[src/rtl/tron_pkg.sv]
// Shared keyboard and game-state definitions for the Tron datapath.
// Latency: none (types, constants and pure functions only).
// Backpressure: none.
package tron_pkg;

    // USB HID keycodes used by the game
    localparam logic [7:0] KC_NONE  = 8'h00;
    localparam logic [7:0] KC_ENTER = 8'h28;
    localparam logic [7:0] KC_W     = 8'h1A;
    localparam logic [7:0] KC_A     = 8'h04;
    localparam logic [7:0] KC_S     = 8'h16;
    localparam logic [7:0] KC_D     = 8'h07;
    localparam logic [7:0] KC_UP    = 8'h52;
    localparam logic [7:0] KC_DOWN  = 8'h51;
    localparam logic [7:0] KC_LEFT  = 8'h50;
    localparam logic [7:0] KC_RIGHT = 8'h4F;

    // Bike heading; reversing a heading flips bit 1
    typedef enum logic [1:0] {
        DIR_UP    = 2'b00,
        DIR_RIGHT = 2'b01,
        DIR_DOWN  = 2'b10,
        DIR_LEFT  = 2'b11
    } dir_t;

    // Game state encoding, shared with the game state machine
    localparam logic [2:0] GS_MENU          = 3'd0;
    localparam logic [2:0] GS_ROUND_PAUSED  = 3'd1;
    localparam logic [2:0] GS_ROUND_STARTED = 3'd2;
    localparam logic [2:0] GS_BLUE_WINS     = 3'd3;
    localparam logic [2:0] GS_RED_WINS      = 3'd4;

    // Key tracking FSM states
    typedef enum logic [2:0] {
        ST_IDLE,
        ST_DEBOUNCE,
        ST_HELD,
        ST_PRESSED,
        ST_REPEATING
    } key_state_t;

    // A decoded direction key: hit says the code belongs to this player
    typedef struct packed {
        logic hit;
        dir_t dir;
    } dir_cmd_t;

    function automatic logic is_up_key(input logic [7:0] kc);
        return (kc == KC_W) || (kc == KC_UP);
    endfunction

    function automatic logic is_down_key(input logic [7:0] kc);
        return (kc == KC_S) || (kc == KC_DOWN);
    endfunction

    function automatic dir_cmd_t blue_cmd(input logic [7:0] kc);
        dir_cmd_t c;
        c = '{hit: 1'b1, dir: DIR_UP};
        case (kc)
            KC_W:    c.dir = DIR_UP;
            KC_D:    c.dir = DIR_RIGHT;
            KC_S:    c.dir = DIR_DOWN;
            KC_A:    c.dir = DIR_LEFT;
            default: c.hit = 1'b0;
        endcase
        return c;
    endfunction

    function automatic dir_cmd_t red_cmd(input logic [7:0] kc);
        dir_cmd_t c;
        c = '{hit: 1'b1, dir: DIR_UP};
        case (kc)
            KC_UP:    c.dir = DIR_UP;
            KC_RIGHT: c.dir = DIR_RIGHT;
            KC_DOWN:  c.dir = DIR_DOWN;
            KC_LEFT:  c.dir = DIR_LEFT;
            default:  c.hit = 1'b0;
        endcase
        return c;
    endfunction

endpackage

[src/rtl/key_debounce.sv]
// Registers the raw keycode and accepts a new code once it has been stable long enough.
// Latency: o_press is asserted combinationally at the edge STABLE_CYCLES after kc_q first shows the code.
// Backpressure: none; any code change restarts the stability window.
module key_debounce
    import tron_pkg::*;
#(
    parameter int STABLE_CYCLES = 500000,
    parameter int CNT_W         = 25
) (
    input  logic             i_clk,
    input  logic             i_rst,
    input  logic [7:0]       i_keycode,
    output logic             o_start,
    output logic             o_press,
    output logic             o_release,
    output logic [7:0]       o_code,
    output logic [7:0]       o_accepted
);

    // The accepting cycle is the one whose increment would bring the counter
    // to STABLE_CYCLES-1, so the press lands exactly STABLE_CYCLES edges after
    // the first cycle kc_q showed the code.
    localparam logic [CNT_W-1:0] ACCEPT_CNT = CNT_W'(STABLE_CYCLES - 2);
    localparam logic [CNT_W-1:0] CNT_ONE    = CNT_W'(1);

    logic [7:0]       r_kc_q;
    logic [7:0]       r_cand;
    logic [7:0]       r_acc;
    logic [CNT_W-1:0] r_cnt;
    logic             r_busy;
    logic             w_stable_done;

    assign w_stable_done = r_busy && (r_kc_q == r_cand) && (r_cnt == ACCEPT_CNT);
    assign o_start       = !r_busy && (r_kc_q != r_acc);
    assign o_press       = w_stable_done && (r_cand != KC_NONE);
    assign o_release     = w_stable_done && (r_cand == KC_NONE);
    assign o_code        = r_cand;
    assign o_accepted    = r_acc;

    // Single input register; everything downstream looks only at kc_q
    always_ff @(posedge i_clk or posedge i_rst) begin
        if (i_rst) r_kc_q <= KC_NONE;
        else       r_kc_q <= i_keycode;
    end

    // Candidate tracking and stability counting
    always_ff @(posedge i_clk or posedge i_rst) begin
        if (i_rst) begin
            r_cand <= KC_NONE;
            r_acc  <= KC_NONE;
            r_cnt  <= '0;
            r_busy <= 1'b0;
        end else if (o_start) begin
            r_cand <= r_kc_q;
            r_cnt  <= '0;
            r_busy <= 1'b1;
        end else if (r_busy) begin
            if (r_kc_q != r_cand) begin
                r_cand <= r_kc_q;
                r_cnt  <= '0;
            end else if (w_stable_done) begin
                r_acc  <= r_cand;
                r_cnt  <= '0;
                r_busy <= 1'b0;
            end else begin
                r_cnt  <= r_cnt + CNT_ONE;
            end
        end
    end

endmodule

[src/rtl/key_event_decoder.sv]
// Turns debounced keycodes into one-cycle press events, menu auto-repeat and filtered bike headings.
// Latency: press outputs register STABLE_CYCLES+1 edges after the keycode input changes.
// Backpressure: none; events are strobes and downstream must sample them every cycle.
module key_event_decoder
    import tron_pkg::*;
#(
    parameter int         STABLE_CYCLES = 500000,
    parameter int         REPEAT_DELAY  = 25000000,
    parameter int         REPEAT_PERIOD = 5000000,
    parameter logic [1:0] BLUE_INIT_DIR = 2'b01,
    parameter logic [1:0] RED_INIT_DIR  = 2'b11,
    parameter int         CNT_W         = 25
) (
    input  logic       Clk,
    input  logic       Reset,
    input  logic [7:0] keycode,
    input  logic [2:0] Game_State,
    output logic [7:0] keycode_out,
    output logic       enter_pulse,
    output logic       up_pulse,
    output logic       down_pulse,
    output logic [1:0] blue_dir,
    output logic       blue_dir_valid,
    output logic [1:0] red_dir,
    output logic       red_dir_valid
);

    localparam logic [CNT_W-1:0] DELAY_LAST  = CNT_W'(REPEAT_DELAY - 1);
    localparam logic [CNT_W-1:0] PERIOD_LAST = CNT_W'(REPEAT_PERIOD - 1);
    localparam logic [CNT_W-1:0] CNT_ONE     = CNT_W'(1);

    logic             w_start;
    logic             w_press;
    logic             w_release;
    logic [7:0]       w_code;
    logic [7:0]       w_acc;

    key_state_t       r_state;
    key_state_t       w_state_nxt;
    logic [CNT_W-1:0] r_rep_cnt;
    logic [CNT_W-1:0] w_rep_cnt_nxt;
    logic             w_repeat;

    dir_cmd_t         w_blue_cmd;
    dir_cmd_t         w_red_cmd;
    logic             w_blue_take;
    logic             w_red_take;

    logic [7:0]       r_keycode_out;
    logic             r_enter;
    logic             r_up;
    logic             r_down;
    logic [1:0]       r_blue_dir;
    logic             r_blue_vld;
    logic [1:0]       r_red_dir;
    logic             r_red_vld;

    key_debounce #(
        .STABLE_CYCLES (STABLE_CYCLES),
        .CNT_W         (CNT_W)
    ) u_debounce (
        .i_clk      (Clk),
        .i_rst      (Reset),
        .i_keycode  (keycode),
        .o_start    (w_start),
        .o_press    (w_press),
        .o_release  (w_release),
        .o_code     (w_code),
        .o_accepted (w_acc)
    );

    // Key FSM state and repeat counter registers
    always_ff @(posedge Clk or posedge Reset) begin
        if (Reset) begin
            r_state   <= ST_IDLE;
            r_rep_cnt <= '0;
        end else begin
            r_state   <= w_state_nxt;
            r_rep_cnt <= w_rep_cnt_nxt;
        end
    end

    // Next state and auto-repeat timing; a key change always wins over a repeat
    always_comb begin
        w_state_nxt   = r_state;
        w_rep_cnt_nxt = r_rep_cnt;
        w_repeat      = 1'b0;
        case (r_state)
            ST_IDLE, ST_HELD: begin
                if (w_start) w_state_nxt = ST_DEBOUNCE;
            end
            ST_DEBOUNCE: begin
                if (w_press) begin
                    w_state_nxt   = (is_up_key(w_code) || is_down_key(w_code)) ? ST_PRESSED : ST_HELD;
                    w_rep_cnt_nxt = '0;
                end else if (w_release) begin
                    w_state_nxt   = ST_IDLE;
                end
            end
            ST_PRESSED: begin
                if (w_start) begin
                    w_state_nxt   = ST_DEBOUNCE;
                end else if (r_rep_cnt == DELAY_LAST) begin
                    w_repeat      = 1'b1;
                    w_state_nxt   = ST_REPEATING;
                    w_rep_cnt_nxt = '0;
                end else begin
                    w_rep_cnt_nxt = r_rep_cnt + CNT_ONE;
                end
            end
            ST_REPEATING: begin
                if (w_start) begin
                    w_state_nxt   = ST_DEBOUNCE;
                end else if (r_rep_cnt == PERIOD_LAST) begin
                    w_repeat      = 1'b1;
                    w_rep_cnt_nxt = '0;
                end else begin
                    w_rep_cnt_nxt = r_rep_cnt + CNT_ONE;
                end
            end
            default: w_state_nxt = ST_IDLE;
        endcase
    end

    // Direction requests that are neither a no-op nor a 180-degree turn
    assign w_blue_cmd  = blue_cmd(w_code);
    assign w_red_cmd   = red_cmd(w_code);
    assign w_blue_take = w_press && w_blue_cmd.hit
                         && (w_blue_cmd.dir != r_blue_dir)
                         && (w_blue_cmd.dir != (r_blue_dir ^ 2'b10));
    assign w_red_take  = w_press && w_red_cmd.hit
                         && (w_red_cmd.dir != r_red_dir)
                         && (w_red_cmd.dir != (r_red_dir ^ 2'b10));

    // Press strobes; only up/down also fire on auto-repeat
    always_ff @(posedge Clk or posedge Reset) begin
        if (Reset) begin
            r_keycode_out <= KC_NONE;
            r_enter       <= 1'b0;
            r_up          <= 1'b0;
            r_down        <= 1'b0;
        end else begin
            r_keycode_out <= w_press ? w_code : KC_NONE;
            r_enter       <= w_press && (w_code == KC_ENTER);
            r_up          <= (w_press && is_up_key(w_code)) || (w_repeat && is_up_key(w_acc));
            r_down        <= (w_press && is_down_key(w_code)) || (w_repeat && is_down_key(w_acc));
        end
    end

    // Headings follow presses only during a running round, else sit at their start values
    always_ff @(posedge Clk or posedge Reset) begin
        if (Reset) begin
            r_blue_dir <= BLUE_INIT_DIR;
            r_blue_vld <= 1'b0;
            r_red_dir  <= RED_INIT_DIR;
            r_red_vld  <= 1'b0;
        end else if (Game_State != GS_ROUND_STARTED) begin
            r_blue_dir <= BLUE_INIT_DIR;
            r_blue_vld <= 1'b0;
            r_red_dir  <= RED_INIT_DIR;
            r_red_vld  <= 1'b0;
        end else begin
            r_blue_vld <= w_blue_take;
            r_red_vld  <= w_red_take;
            if (w_blue_take) r_blue_dir <= w_blue_cmd.dir;
            if (w_red_take)  r_red_dir  <= w_red_cmd.dir;
        end
    end

    assign keycode_out    = r_keycode_out;
    assign enter_pulse    = r_enter;
    assign up_pulse       = r_up;
    assign down_pulse     = r_down;
    assign blue_dir       = r_blue_dir;
    assign blue_dir_valid = r_blue_vld;
    assign red_dir        = r_red_dir;
    assign red_dir_valid  = r_red_vld;

endmodule

[config.mk]
export PLATFORM = asap7
export DESIGN_NAME = key_event_decoder
export DESIGN_NICKNAME = d
export VERILOG_FILES = /design/src/rtl/tron_pkg.sv /design/src/rtl/key_debounce.sv /design/src/rtl/key_event_decoder.sv
export SDC_FILE = /design/constraint.sdc
export NUM_CORES = 1
export LEC_CHECK = 0
export ABC_AREA = 1
export BUFFER_PORTS_ARGS = -buffer_cell BUFx2_ASAP7_75t_R
export CAP_MARGIN = 10
export CORE_ASPECT_RATIO = 0.7
export CORE_MARGIN = 2
export CORE_UTILIZATION = 33
export CORNER = BC
export DETAILED_ROUTE_END_ITERATION = 8
export SYNTH_ARGS = -nofsm -noshare
export SYNTH_HDL_FRONTEND = slang
export SYNTH_SLANG_ARGS = --single-unit
[constraint.sdc]
# times in ps, capacitances in fF
create_clock -name Clk -period 310 [get_ports Clk]
set_input_delay 31 -clock Clk [delete_from_list [all_inputs] [get_ports Clk]]
set_output_delay 31 -clock Clk [all_outputs]
set_load 5 [all_outputs]
# Word level (Yosys, flattened, before mapping)
# Index checks and enable logic that the tools add are counted.
word_totals:
  reg_bits: 95
  word_cells: 134
classes:
  n_addsub: 2
  eq_ne: 34
  mux: 40
  bitwise_logic: 4
  n_reduce_logical: 39
ops:
  columns: ["op", "n"]
  rows:
  - ["$mux W25", 9]
  - ["$pmux W25 S3", 1]
  - ["$add A25 B1 Y25 const B", 2]
  - ["$eq A8 B7 Y1 const B", 6]
  - ["$eq A8 B5 Y1 const B", 4]
  - ["$mux W8", 4]
  - ["$eq A25 B19 Y1 const B", 1]
  - ["$eq A25 B23 Y1 const B", 1]
  - ["$eq A25 B25 Y1 const B", 1]
  - ["$eq A8 B3 Y1 const B", 2]
  - ["$logic_and A1 B1 Y1", 16]
  - ["$ne A8 B8 Y1", 2]
  - ["$mux W3", 5]
  - ["$mux W1", 13]
  - ["$pmux W2 S3", 2]
  - ["$ne A3 B2 Y1 const B", 3]
  - ["$pmux W3 S3", 1]
  - ["$eq A8 B6 Y1 const B", 1]
  - ["$eq A8 B8 Y1", 1]
  - ["$logic_not A8 Y1", 1]
  - ["$mux W2", 4]
  - ["$ne A2 B2 Y1", 4]
  - ["$reduce_and A4 Y1", 2]
  - ["$reduce_bool A2 Y1", 4]
  - ["16 further kinds", 29]

# Depth between registers and ports, before layout
# Gate-level depths: netlist of the first run.
depth:
  depth_word: 9
  mapped_depth: 11

# Hierarchy
# Synthesis of the first run repeated with hierarchy kept, for this count alone.
hier_totals:
  cells_unflattened: 694
  hier_area_um2: 95.368
by_module_without_submodules:
  columns: ["module", "instances", "cells_each", "area_per_inst_um2"]
  rows:
  - ["key_debounce", 1, 331, 49.339]
  - ["key_event_decoder", 1, 363, 46.029]

# Worst setup path after synthesis of the first run
# OpenSTA, ideal clock, no wires.
synth_path:
  path_kind: "reg-to-reg"
  from: "register u_debounce.r_kc_q[1]"
  to: "register u_debounce.r_cand[0], in the netlist u_debounce.o_code[0]"
  setup_ps: 14.6
  arrival_time_ps: 216.1
  required_ps: 295.4
  path_slack_ps: 79.3
  stages_incl_launch_ff: 12
  path_buffers: 2
  period_less_slack_ps: 230.7
  path_cell_list: "DFFASRHQNx1 XOR2x2 NOR2x1 NAND2x2 NOR2x1 NAND2x2 INVx2 AO21x1 BUFx6f BUFx6f NOR2x1 AO21x2"
synth_between:
  elab_chain_cells: 4
  word_cells_on_any_way: 7
  cone_classes: "2 x eq/ne; 1 x mux; 4 x reduce/logical"
synth_rtl:
  columns: ["item", "line", "rtl"]
  rows:
  - ["start, declared", "key_debounce.sv:26", "logic [7:0] r_kc_q;"]
  - ["start signal, assigned", "key_debounce.sv:43", "else r_kc_q <= i_keycode;"]
  - ["$ne A8 B8 Y1", "key_debounce.sv:34", "assign o_start = !r_busy && (r_kc_q != r_acc);"]
  - ["$logic_and A1 B1 Y1", "key_debounce.sv:34", null]
  - ["$reduce_bool A2 Y1 (no source line)", null, null]
  - ["$reduce_and A2 Y1 (no source line)", null, null]
  - ["end signal, assigned", "key_debounce.sv:54", "r_cand <= r_kc_q;"]
  - ["end signal, assigned", "key_debounce.sv:59", "r_cand <= r_kc_q;"]
  - ["end, declared", "key_debounce.sv:27", "logic [7:0] r_cand;"]
# Several ways; a longest one is shown, not always the timed one.
# A chain may end at the register's enable or synchronous reset.

# Worst setup path in the final report of the first run
layout_path:
  from: "register u_debounce.r_cnt[2]"
  to: "register u_debounce.r_cnt[20]"
layout_between:
  elab_chain_cells: 6
  word_cells_on_any_way: 7
  cone_classes: "1 x add/sub; 1 x eq/ne; 4 x mux; 1 x reduce/logical"
layout_rtl:
  columns: ["item", "line", "rtl"]
  rows:
  - ["start, declared", "key_debounce.sv:29", "logic [CNT_W-1:0] r_cnt;"]
  - ["start signal, assigned", "key_debounce.sv:66", "r_cnt <= r_cnt + CNT_ONE;"]
  - ["parallel branches: the longest is 2 deep, another holds $add A25 B1 Y25", null, null]
  - ["$mux W25 *", "key_debounce.sv:61", "end else if (w_stable_done) begin"]
  - ["$mux W25 *", "key_debounce.sv:58", "if (r_kc_q != r_cand) begin"]
  - ["$mux W25 *", "key_debounce.sv:57", "end else if (r_busy) begin"]
  - ["$mux W25 *", "key_debounce.sv:53", "end else if (o_start) begin"]
# Mark *: on every way between the ends. The select of a mux whose other input is x is not followed.

==> impl_metrics.csv, run 1 <==
group,metric,value,unit
drt,wl_m3,739,um
power,ir_worst_vdd,3.633,mV
die,row_count,51,
worst_setup_path,r2r_setup_slack,46,ps
logic_synthesis,synth.area.top_cells,"DFFASRHQNx1 (38%), OAI21x1 (9.7%), NAND2x1 (8.1%)",
logic_synthesis,synth-main-ff-cell,"DFFASRHQNx1",
logic_synthesis,ys_warn_count,1,
flow_run,max-cap-violations,0,
worst_setup_path,end_kind,"flop",
cts,clk_path_buf_depth,2,
worst_setup_path,required,358,ps
timing,final_hold_viol_count,0,
worst_setup_path,start_kind,"flop",
worst_setup_path,cp_cell_sequence,"NOR2x1 > NAND2x1 > NOR2x2 > NAND3x1 > NOR3x1 > NAND3x1 > NOR2x1 > NOR2x1 > NOR2x2",
timing,final.setup_skew,4.966,ps
power,power.density,7956,nW/um^2
cts,path_clk_slew,24,ps
power,seqPwrFrac,35.6,%
hold_path,hold_depth,4,
timing,fmax,3786,MHz
logic_synthesis,syn_avg_cell_area,0.1380,sq um
timing,period_needed,264.1,ps
logic_synthesis,ys_ff_latch,95,
power,power,840.5,uW
timing,setup_violations,0,
worst_setup_path,crit_fanout,11,
hold_path,hold_path_end,"u_debounce.r_kc_q[7]$_DFF_PP0_",
drt,viasPerCell,6.436,
drt,wl_m2,808,um
logic_synthesis,ys_types,39,
placed_design,gp_congestion,0.5563,
hold_path,min_path_type,"input port to flop",
worst_setup_path,crit-reg2reg-launch,"u_debounce.r_cnt[2]$_DFFE_PP0P_",
drt,highest-signal-layer,"M5",
status,status,"finished clean",
worst_setup_path,crit_buf_inv,0,
die,initial_core_util,33.91,%
power,p_comb_share,28.0,%
logic_synthesis,yosysSeqAreaShare,38.39,%
logic_synthesis,syn_inst,680,
cts,cts_tree,"built",
worst_setup_path,ff2ff_path_depth,9,
worst_setup_path,cp.arrival,313,ps
worst_setup_path,cpMostUsedCell,"NOR2x1",
die,die_h,18.11,um
layout,syn_to_final_growth,12.62,%
global_routing,grt_pass1_wl,2808,um
placed_design,io_buffers,29,
power,pwr-share-clk,36.4,%
worst_setup_path,slowest_stage,"DFFASRHQNx1",
die,die_w,24.15,um
drt,firstDrtPassIters,4,
drt,vias,6031,
drt,drc_errors,0,
drt,wl_per_cell,1.807,um
power,cell_internal_pwr,474.7,uW
timing,tightest_slew,108.4,ps
worst_setup_path,reg2reg_to,"u_debounce.r_cnt[20]$_DFFE_PP0P_",
timing,fin_crit_sh,85.21,%
placed_design,place_hpwl,1270,um
layout,diodes,0,
global_routing,grt_util_all_layers,4.903,%
hold_path,hold_path_startpoint,"keycode[7]",
logic_synthesis,async_reset_ff_share,100.0,%
drt,ant_nets,0,
layout,drive_gt1_share,20.96,%
cts,cts_num_sinks,95,
worst_setup_path,max_stage_delay,59,ps
cts,cts_buffers,9,
worst_setup_path,criticalPathCategory,"flop to flop",
global_routing,grt_pass1_vias,5484,
cts,cts_root_buf,"BUFx4",
drt,dr.first_iter.drc_count,193,
global_routing,grt_max_degree,57,
logic_synthesis,synth_top_area_share,38.39,%
worst_setup_path,crit_family,"simple AND/OR/NAND/NOR gates",
cts,htreeDepth,3,
power,swShare,43.51,%
power,p_switching,365.7,uW
timing,slew_headroom,66.14,%
timing,finalSetupTns,0,ps
timing,slew_viol_final,0,
layout,nets,843,
timing,grt_setup_unrepaired,"false",
power,leakage,51.30,nW
die,io_pins,30,
die,core-area,276.6,sq um
global_routing,grt.overflow.total,0,
drt,dr_wl_m4,112,um
cts,clock_latency,53,ps
drt,wl,1693,um
logic_synthesis,syn-cell-area,93.81,sq um
logic_synthesis,yosysTopAreaCell,"DFFASRHQNx1",
die,dieArea,437.3,sq um
[worst max path at each step]
stage                                            end  slack [ps]  cells after the start                            start
floorplan                    blue_dir[0]$_DFFE_PP1P_          28                      1                            Reset
global placement    u_debounce.r_cnt[20]$_DFFE_PP0P_          51                      9  u_debounce.r_cnt[0]$_DFFE_PP0P_
detailed placement  u_debounce.r_cnt[20]$_DFFE_PP0P_          47                      9  u_debounce.r_cnt[0]$_DFFE_PP0P_
CTS                 u_debounce.r_cnt[20]$_DFFE_PP0P_          46                      9  u_debounce.r_cnt[2]$_DFFE_PP0P_
global route        u_debounce.r_cnt[20]$_DFFE_PP0P_          29                      9  u_debounce.r_cnt[2]$_DFFE_PP0P_
finish              u_debounce.r_cnt[20]$_DFFE_PP0P_          46                      9  u_debounce.r_cnt[2]$_DFFE_PP0P_
[layout make-up]
type	instances	area [sq um]
Fill cell	1360	171.0
Timing Repair Buffer	63	4.899
Multi-Input combinational cell	457	50.39
Inverter	109	4.884
Tie cell	95	4.155
Sequential cell	95	36.01
Clock inverter	5	0.9477
Clock buffer	11	1.385
Tap cell	102	2.974
[placed cells by master, fill, tap and decap left out, types with 3 or more instances in the layout]
cell type    instances
AO21x1              26
NOR2x2               6
DFFASRHQNx1         95
INVx2                5
NAND2x1             87
OAI21x1             78
BUFx4                9
TIEHIx1             95
NAND3x2              3
OA21x2               9
AND3x2               4
OAI22x1              4
AND2x2              19
BUFx6f               3
XOR2x1               3
BUFx2               54
XOR2x2              32
INVx1              103
NAND2x2              6
AND3x4               3
NOR3x1              10
OR4x1                4
AND3x1              25
OR2x2                3
AND4x1               8
AOI21x1             15
NAND3x1             22
NOR2x1              78
BUFx3                6
[layer usage]
layer | GRT usage (%) | up-vias
M7 | 0 | -
M6 | 0 | 0
M5 | 0.9874 | 0
M4 | 1.547 | 30
M3 | 8.515 | 217
M2 | 12.98 | 3423
M1 | - | 2361
[tightest hold or removal path: stages]
cell and delay [ps]:
BUFx2 10, BUFx2 12, BUFx2 12, BUFx2 12
[cell usage after synthesis (8+ instances only)]
cell           n
AND2x2        19
AND3x1        25
AND4x1         8
AO21x1        26
AOI21x1       15
BUFx6f        12
DFFASRHQNx1   95
INVx1        104
NAND2x1       87
NAND3x1       22
NOR2x1        78
NOR3x1        10
OA21x2         9
OAI21x1       78
XOR2x2        32
[per-stage QoR]
| stage | setup WS, ps | cell area, sq um | hold slack, ps | std cells | util, % |
|---|---|---|---|---|---|
| floorplan | 28.12 | 97.92 | 21.03 | 774 | - |
| global placement | 51.07 | 101.5 | 32.10 | 896 | 36.69 |
| detailed placement | 46.95 | 101.5 | 32.15 | 896 | 36.69 |
| CTS | 45.62 | 105.6 | 7.519 | 937 | 38.19 |
| global route | 28.74 | 105.6 | 7.003 | 937 | 38.19 |
| finish | 45.86 | 105.6 | 10.57 | 937 | 38.19 |
[flip-flops by register name, summed over array words and instances (netlist names), 2 cells and up]
signal	cells
r_rep_cnt	25
u_debounce.r_cnt	25
keycode_out	8
u_debounce.o_accepted	8
u_debounce.o_code	8
u_debounce.r_kc_q	8
r_state	3
blue_dir	2
red_dir	2
[cells by family after synthesis]
group	synth area share, %
other cells	0.04663
compound gates	16.55
buf+inv	7.849
xor+xnor	6.201
flops	38.39
simple gates	30.96
[repair_timing]
item,in CTS,in global routing
endpoints found under the hold margin,12,0
hold buffers,25,0
setup buffers,0,0
resized for setup,0,0
[power by group through the flow]
stage	logic, mW	clock network [mW]	registers (mW)
floorplan	0.231	0	0.306
global route	0.249	0.328	0.300
global placement	0.231	0	0.308
detailed placement	0.231	0	0.308
CTS	0.238	0.315	0.299
finish	0.235	0.306	0.299
Power figures use the tool's default switching activity.
==> run 2: changes to the inputs <==
--- a/config.mk
+++ b/config.mk
@@ -10,7 +10,7 @@
 export CAP_MARGIN = 10
 export CORE_ASPECT_RATIO = 0.7
 export CORE_MARGIN = 2
-export CORE_UTILIZATION = 33
+export CORE_UTILIZATION = 40
 export CORNER = BC
 export DETAILED_ROUTE_END_ITERATION = 8
 export SYNTH_ARGS = -nofsm -noshare
==> impl_metrics.csv, run 2 (synthesis results as in run 1) <==
group,metric,value,unit
cts,cts_buffers,9,
timing,slew_viol_final,0,
worst_setup_path,ff2ff_path_depth,9,
power,seqPwrFrac,35.4,%
worst_setup_path,criticalPathCategory,"flop to flop",
power,pwr-share-clk,36.2,%
timing,period_needed,263.7,ps
cts,clock_latency,52,ps
drt,wl_per_cell,1.878,um
drt,ant_nets,0,
worst_setup_path,r2r_setup_slack,46,ps
die,core-area,226.0,sq um
cts,cts_num_sinks,95,
worst_setup_path,start_kind,"flop",
worst_setup_path,cp.arrival,302,ps
cts,htreeDepth,3,
cts,path_clk_slew,23,ps
drt,drc_errors,0,
power,swShare,43.07,%
layout,final_common_cell,"INVx1",
timing,final.setup_skew,5.234,ps
die,die_w,22.30,um
die,row_count,46,
flow_run,max-cap-violations,0,
global_routing,grt_util_all_layers,5.719,%
status,status,"finished clean",
power,ir_worst_vdd,4.611,mV
timing,final_hold_viol_count,0,
placed_design,gp_congestion,0.5896,
die,initial_core_util,41.50,%
drt,viasPerCell,6.633,
die,die_h,16.81,um
layout,final_cell_mix,"INVx1 (103), DFFASRHQNx1 (95), TIEHIx1 (95), NAND2x1 (87)",
timing,slew_headroom,49.93,%
global_routing,grt_pass1_wl,2800,um
placed_design,io_buffers,29,
layout,diodes,0,
power,cell_internal_pwr,481.4,uW
global_routing,grt_max_degree,54,
timing,fin_crit_sh,85.06,%
timing,fmax,3792,MHz
power,p_comb_share,28.4,%
drt,firstDrtPassIters,4,
layout,drive_gt1_share,21.05,%
worst_setup_path,crit_fanout,16,
die,io_pins,30,
drt,wl,1743,um
power,power.density,8035,nW/um^2
layout,nets,844,
worst_setup_path,critPathLaunch,"u_debounce.r_kc_q[2]$_DFF_PP0_",
die,dieArea,375.0,sq um
layout,utilization,46.57,%
worst_setup_path,reg2reg_to,"u_debounce.o_code[7]$_DFFE_PP0P_",
drt,vias,6155,
cts,cts_root_buf,"BUFx4",
global_routing,grt.overflow.total,0,
hold_path,min_path_type,"input port to asynchronous set/reset pin",
cts,cts_tree,"built",
timing,setup_violations,0,
placed_design,place_hpwl,1316,um
global_routing,grt_pass1_vias,5588,
timing,finalSetupTns,0,ps
worst_setup_path,required,348,ps
timing,grt_setup_unrepaired,"false",
cts,clk_path_buf_depth,2,
layout,syn_to_final_growth,12.20,%
layout,reg_top3,"r_rep_cnt: 25 flops, u_debounce.r_cnt: 25 flops",
worst_setup_path,crit-reg2reg-launch,"u_debounce.r_kc_q[2]$_DFF_PP0_",
power,leakage,51.45,nW
timing,tightest_slew,160.2,ps
cts,cts_resized,0,
layout,n_fill_cell,1132,
worst_setup_path,critPathCapture,"u_debounce.o_code[7]$_DFFE_PP0P_",
power,p_switching,364.2,uW
worst_setup_path,end_kind,"flop",
drt,dr.first_iter.drc_count,131,
run 2: cell types whose count changed in the layout (fill, tap and decap cells not counted), sizes merged:
| cell | before | now |
|---|---|---|
| BUF | 74 | 76 |
| CKINVDC | 2 | 1 |
run 2: what timing repair did:
action,4_1_cts,5_1_grt
setup buffers,0,0
hold buffers,25,0
setup endpoints to repair,0,0
hold endpoints to repair,22,0
run 2: worst min path at each step:
| stage | end | cells past startpoint |
|---|---|---|
| finish | r_rep_cnt[16]$_DFFE_PP0P_ | 3 |
| global route | r_rep_cnt[16]$_DFFE_PP0P_ | 3 |
| CTS | r_rep_cnt[16]$_DFFE_PP0P_ | 3 |
| detailed placement | u_debounce.r_kc_q[4]$_DFF_PP0_ | 1 |
| global placement | u_debounce.r_kc_q[5]$_DFF_PP0_ | 1 |
| floorplan | u_debounce.r_kc_q[0]$_DFF_PP0_ | 0 |
run 2: area by class of cell:
class	instances	area, sq um	share of cell area, %
clock buffers	12	1.502	1.427
well taps	92	2.683	2.549
repair buffers	64	4.986	4.737
inverters	109	4.884	4.641
clock inverters	4	0.6415	0.6095
multi-input cells	457	50.39	47.87
tie cells	95	4.155	3.948
flip-flops and latches	95	36.01	34.22
run 2: worst max-delay path: stages (launching register included):
cell and delay, ps:
DFFASRHQNx1 56, XOR2x2 31, NOR2x1 9, NAND2x1 14
NOR2x1 14, NAND2x2 23, INVx2 14, AO21x1 53
NOR2x1 15, AO21x2 15
run 2: power by group through the flow:
stage | clock, mW | combinational (mW) | sequential, mW
2_1_floorplan | 0 | 0.231 | 0.306
3_3_place_gp | 0 | 0.232 | 0.308
3_5_place_dp | 0 | 0.235 | 0.308
4_1_cts | 0.311 | 0.241 | 0.299
5_1_grt | 0.325 | 0.252 | 0.300
6_report | 0.306 | 0.241 | 0.299
run 2: per-stage QoR:
step | hold slack [ps] | area, sq um | worst slack (ps) | std cells | power, mW
after floorplan | 21.03 | 97.92 | 28.12 | 774 | 0.5366
after global placement | 32.11 | 101.3 | 49.67 | 887 | 0.5406
after detailed placement | 32.18 | 101.3 | 47.45 | 887 | 0.5430
after CTS | 3.416 | 105.3 | 46.17 | 928 | 0.8513
after global routing | 3.833 | 105.3 | 34.40 | 928 | 0.8773
final | 5.070 | 105.3 | 46.31 | 928 | 0.8457
run 2: routing by layer:
| metal | vias up | global-route usage (%) | wire (um) |
|---|---|---|---|
| M1 | 2364 | - | - |
| M2 | 3516 | 14.48 | 803 |
| M3 | 245 | 10.47 | 801 |
| M4 | 30 | 1.808 | 110 |
| M5 | 0 | 1.096 | 27 |
| M6 | 0 | 0 | 0 |
| M7 | - | 0 | 0 |
==> run 3: changes to the inputs <==
--- a/config.mk
+++ b/config.mk
@@ -10,9 +10,10 @@
 export CAP_MARGIN = 10
 export CORE_ASPECT_RATIO = 0.7
 export CORE_MARGIN = 2
-export CORE_UTILIZATION = 40
+export CORE_UTILIZATION = 50
 export CORNER = BC
 export DETAILED_ROUTE_END_ITERATION = 8
+export PLACE_DENSITY = 0.69
 export SYNTH_ARGS = -nofsm -noshare
 export SYNTH_HDL_FRONTEND = slang
 export SYNTH_SLANG_ARGS = --single-unit
==> impl_metrics.csv, run 3 (synthesis results as in run 1) <==
group,metric,value,unit
cts,hold_buffers,24,
die,row_count,41,
placed_design,placement.cell_area,101.4,sq um
power,swShare,46.10,%
die,initial_core_util,51.96,%
cts,cts_num_sinks,95,
layout,n_fill_cell,969,
worst_setup_path,end_kind,"flop",
layout,seq_area,36.01,sq um
drt,dr_wl_m4,154,um
cts,clock_latency,53,ps
cts,cts_resized,0,
layout,final_common_cell,"INVx1",
hold_path,min_path_type,"input port to asynchronous set/reset pin",
power,p_switching,386.7,uW
drt,firstDrtPassIters,4,
die,core-area,180.5,sq um
die,io_pins,30,
layout,final_area,105.9,sq um
drt,drc_errors,0,
placed_design,place_hpwl,1288,um
worst_setup_path,criticalPathCategory,"flop to flop",
timing,period_needed,261.8,ps
drt,wl_m3,834,um
layout,reg_top3,"r_rep_cnt: 25 flops, u_debounce.r_cnt: 25 flops",
placed_design,gp_congestion,0.5795,
power,power.density,7920,nW/um^2
cts,clk_path_buf_depth,2,
layout,multiInputGateArea,50.39,sq um
power,leakage,51.80,nW
drt,viasPerCell,6.717,
cts,post-cts-setup-buffer-count,0,
drt,vias,6166,
timing,slew_viol_final,0,
global_routing,grt_pass1_wl,2850,um
timing,grt_setup_unrepaired,"false",
timing,fin_crit_sh,84.45,%
cts,htreeDepth,3,
global_routing,grt_pass1_vias,5805,
drt,wl_per_cell,1.854,um
die,dieArea,314.9,sq um
worst_setup_path,crit_fanout,16,
drt,wl,1702,um
cts,cts_buffers,9,
worst_setup_path,required,348,ps
timing,final_hold_viol_count,0,
timing,slew_headroom,57.09,%
power,ir_worst_vdd,4.763,mV
layout,nets,844,
drt,wl_m2,683,um
timing,finalSetupTns,0,ps
power,seqPwrFrac,35.6,%
layout,drive_gt1_share,21.05,%
die,die_w,20.37,um
timing,setup_violations,0,
timing,tightest_slew,137.3,ps
worst_setup_path,cp.arrival,300,ps
global_routing,grt_max_degree,60,
status,status,"finished clean",
timing,final.setup_skew,6.159,ps
layout,diodes,0,
drt,dr.first_iter.drc_count,135,
cts,path_clk_slew,28,ps
drt,ant_nets,0,
die,die_h,15.46,um
layout,syn_to_final_growth,12.90,%
layout,final_cell_mix,"INVx1 (103), DFFASRHQNx1 (95), TIEHIx1 (95), NAND2x1 (87)",
cts,cts_root_buf,"BUFx4",
global_routing,grt_util_all_layers,6.733,%
drt,highest-signal-layer,"M5",
power,power,838.8,uW
placed_design,io_buffers,29,
power,p_comb_share,29.3,%
global_routing,grt.overflow.total,0,
timing,fmax,3820,MHz
power,pwr-share-clk,35.1,%
power,cell_internal_pwr,452.1,uW
cts,cts_tree,"built",
timing,whs,4.170,ps
flow_run,max-cap-violations,0,
worst_setup_path,start_kind,"flop",
-- run 3: changes by cell type in the layout (fill, tap and decap cells not counted), sizes merged --
cell	before	now
INV	112	111
CKINVDC	1	5
BUF	76	73
-- run 3: through the flow --
stage               cells  util (%)  worst slack, ps
floorplan             774         -            28.12
global placement      878     56.19            58.58
detailed placement    878     56.19            53.43
CTS                   918     58.67            48.63
global route          918     58.67            38.86
finish                918     58.67            48.21
-- run 3: metal layers --
| metal | up-vias | global-route usage (%) |
|---|---|---|
| M1 | 2363 | - |
| M2 | 3460 | 16.31 |
| M3 | 300 | 13.19 |
| M4 | 43 | 2.119 |
| M5 | 0 | 1.257 |
| M6 | 0 | 0 |
| M7 | - | 0 |
-- run 3: power by group through the flow --
| stage | clock network [mW] | logic [mW] | registers [mW] |
|---|---|---|---|
| after floorplan | 0 | 0.231 | 0.306 |
| after global placement | 0 | 0.236 | 0.308 |
| after detailed placement | 0 | 0.238 | 0.308 |
| after CTS | 0.301 | 0.245 | 0.299 |
| after global routing | 0.316 | 0.256 | 0.299 |
| final | 0.295 | 0.245 | 0.299 |
-- run 3: layout make-up --
cell class                      instances  share of cell area, %
Clock inverter                          7                  1.707
Timing Repair Buffer                   64                  5.052
Tap cell                               82                  2.258
Inverter                              109                  4.612
Sequential cell                        95                  34.00
Clock buffer                            9                 0.8673
Multi-Input combinational cell        457                  47.58
Tie cell                               95                  3.923
-- run 3: path summary, 6_finish.rpt --
check                      slack, ps  cells past startpoint                                to                      startpoint
setup / recovery                  48                      9  u_debounce.o_code[0]$_DFFE_PP0P_  u_debounce.r_kc_q[2]$_DFF_PP0_
setup reg to reg                  48                      9  u_debounce.o_code[0]$_DFFE_PP0P_  u_debounce.r_kc_q[2]$_DFF_PP0_
hold reg to reg                   40                      1            red_dir[1]$_DFFE_PP1P_          red_dir[1]$_DFFE_PP1P_
min in group Clk                  10                      4    u_debounce.r_kc_q[2]$_DFF_PP0_                      keycode[2]
max in group asynchronous        207                      3   u_debounce.r_cnt[3]$_DFFE_PP0P_                           Reset
hold / removal                     4                      2          r_rep_cnt[3]$_DFFE_PP0P_                           Reset
-- run 3: worst max-delay path: stages (launching register included) --
cell and delay [ps]:
DFFASRHQNx1 56, XOR2x2 31, NOR2x1 9, NAND2x1 14
NOR2x1 14, NAND2x2 23, INVx2 13, AO21x1 52
NOR2x1 16, AO21x2 15
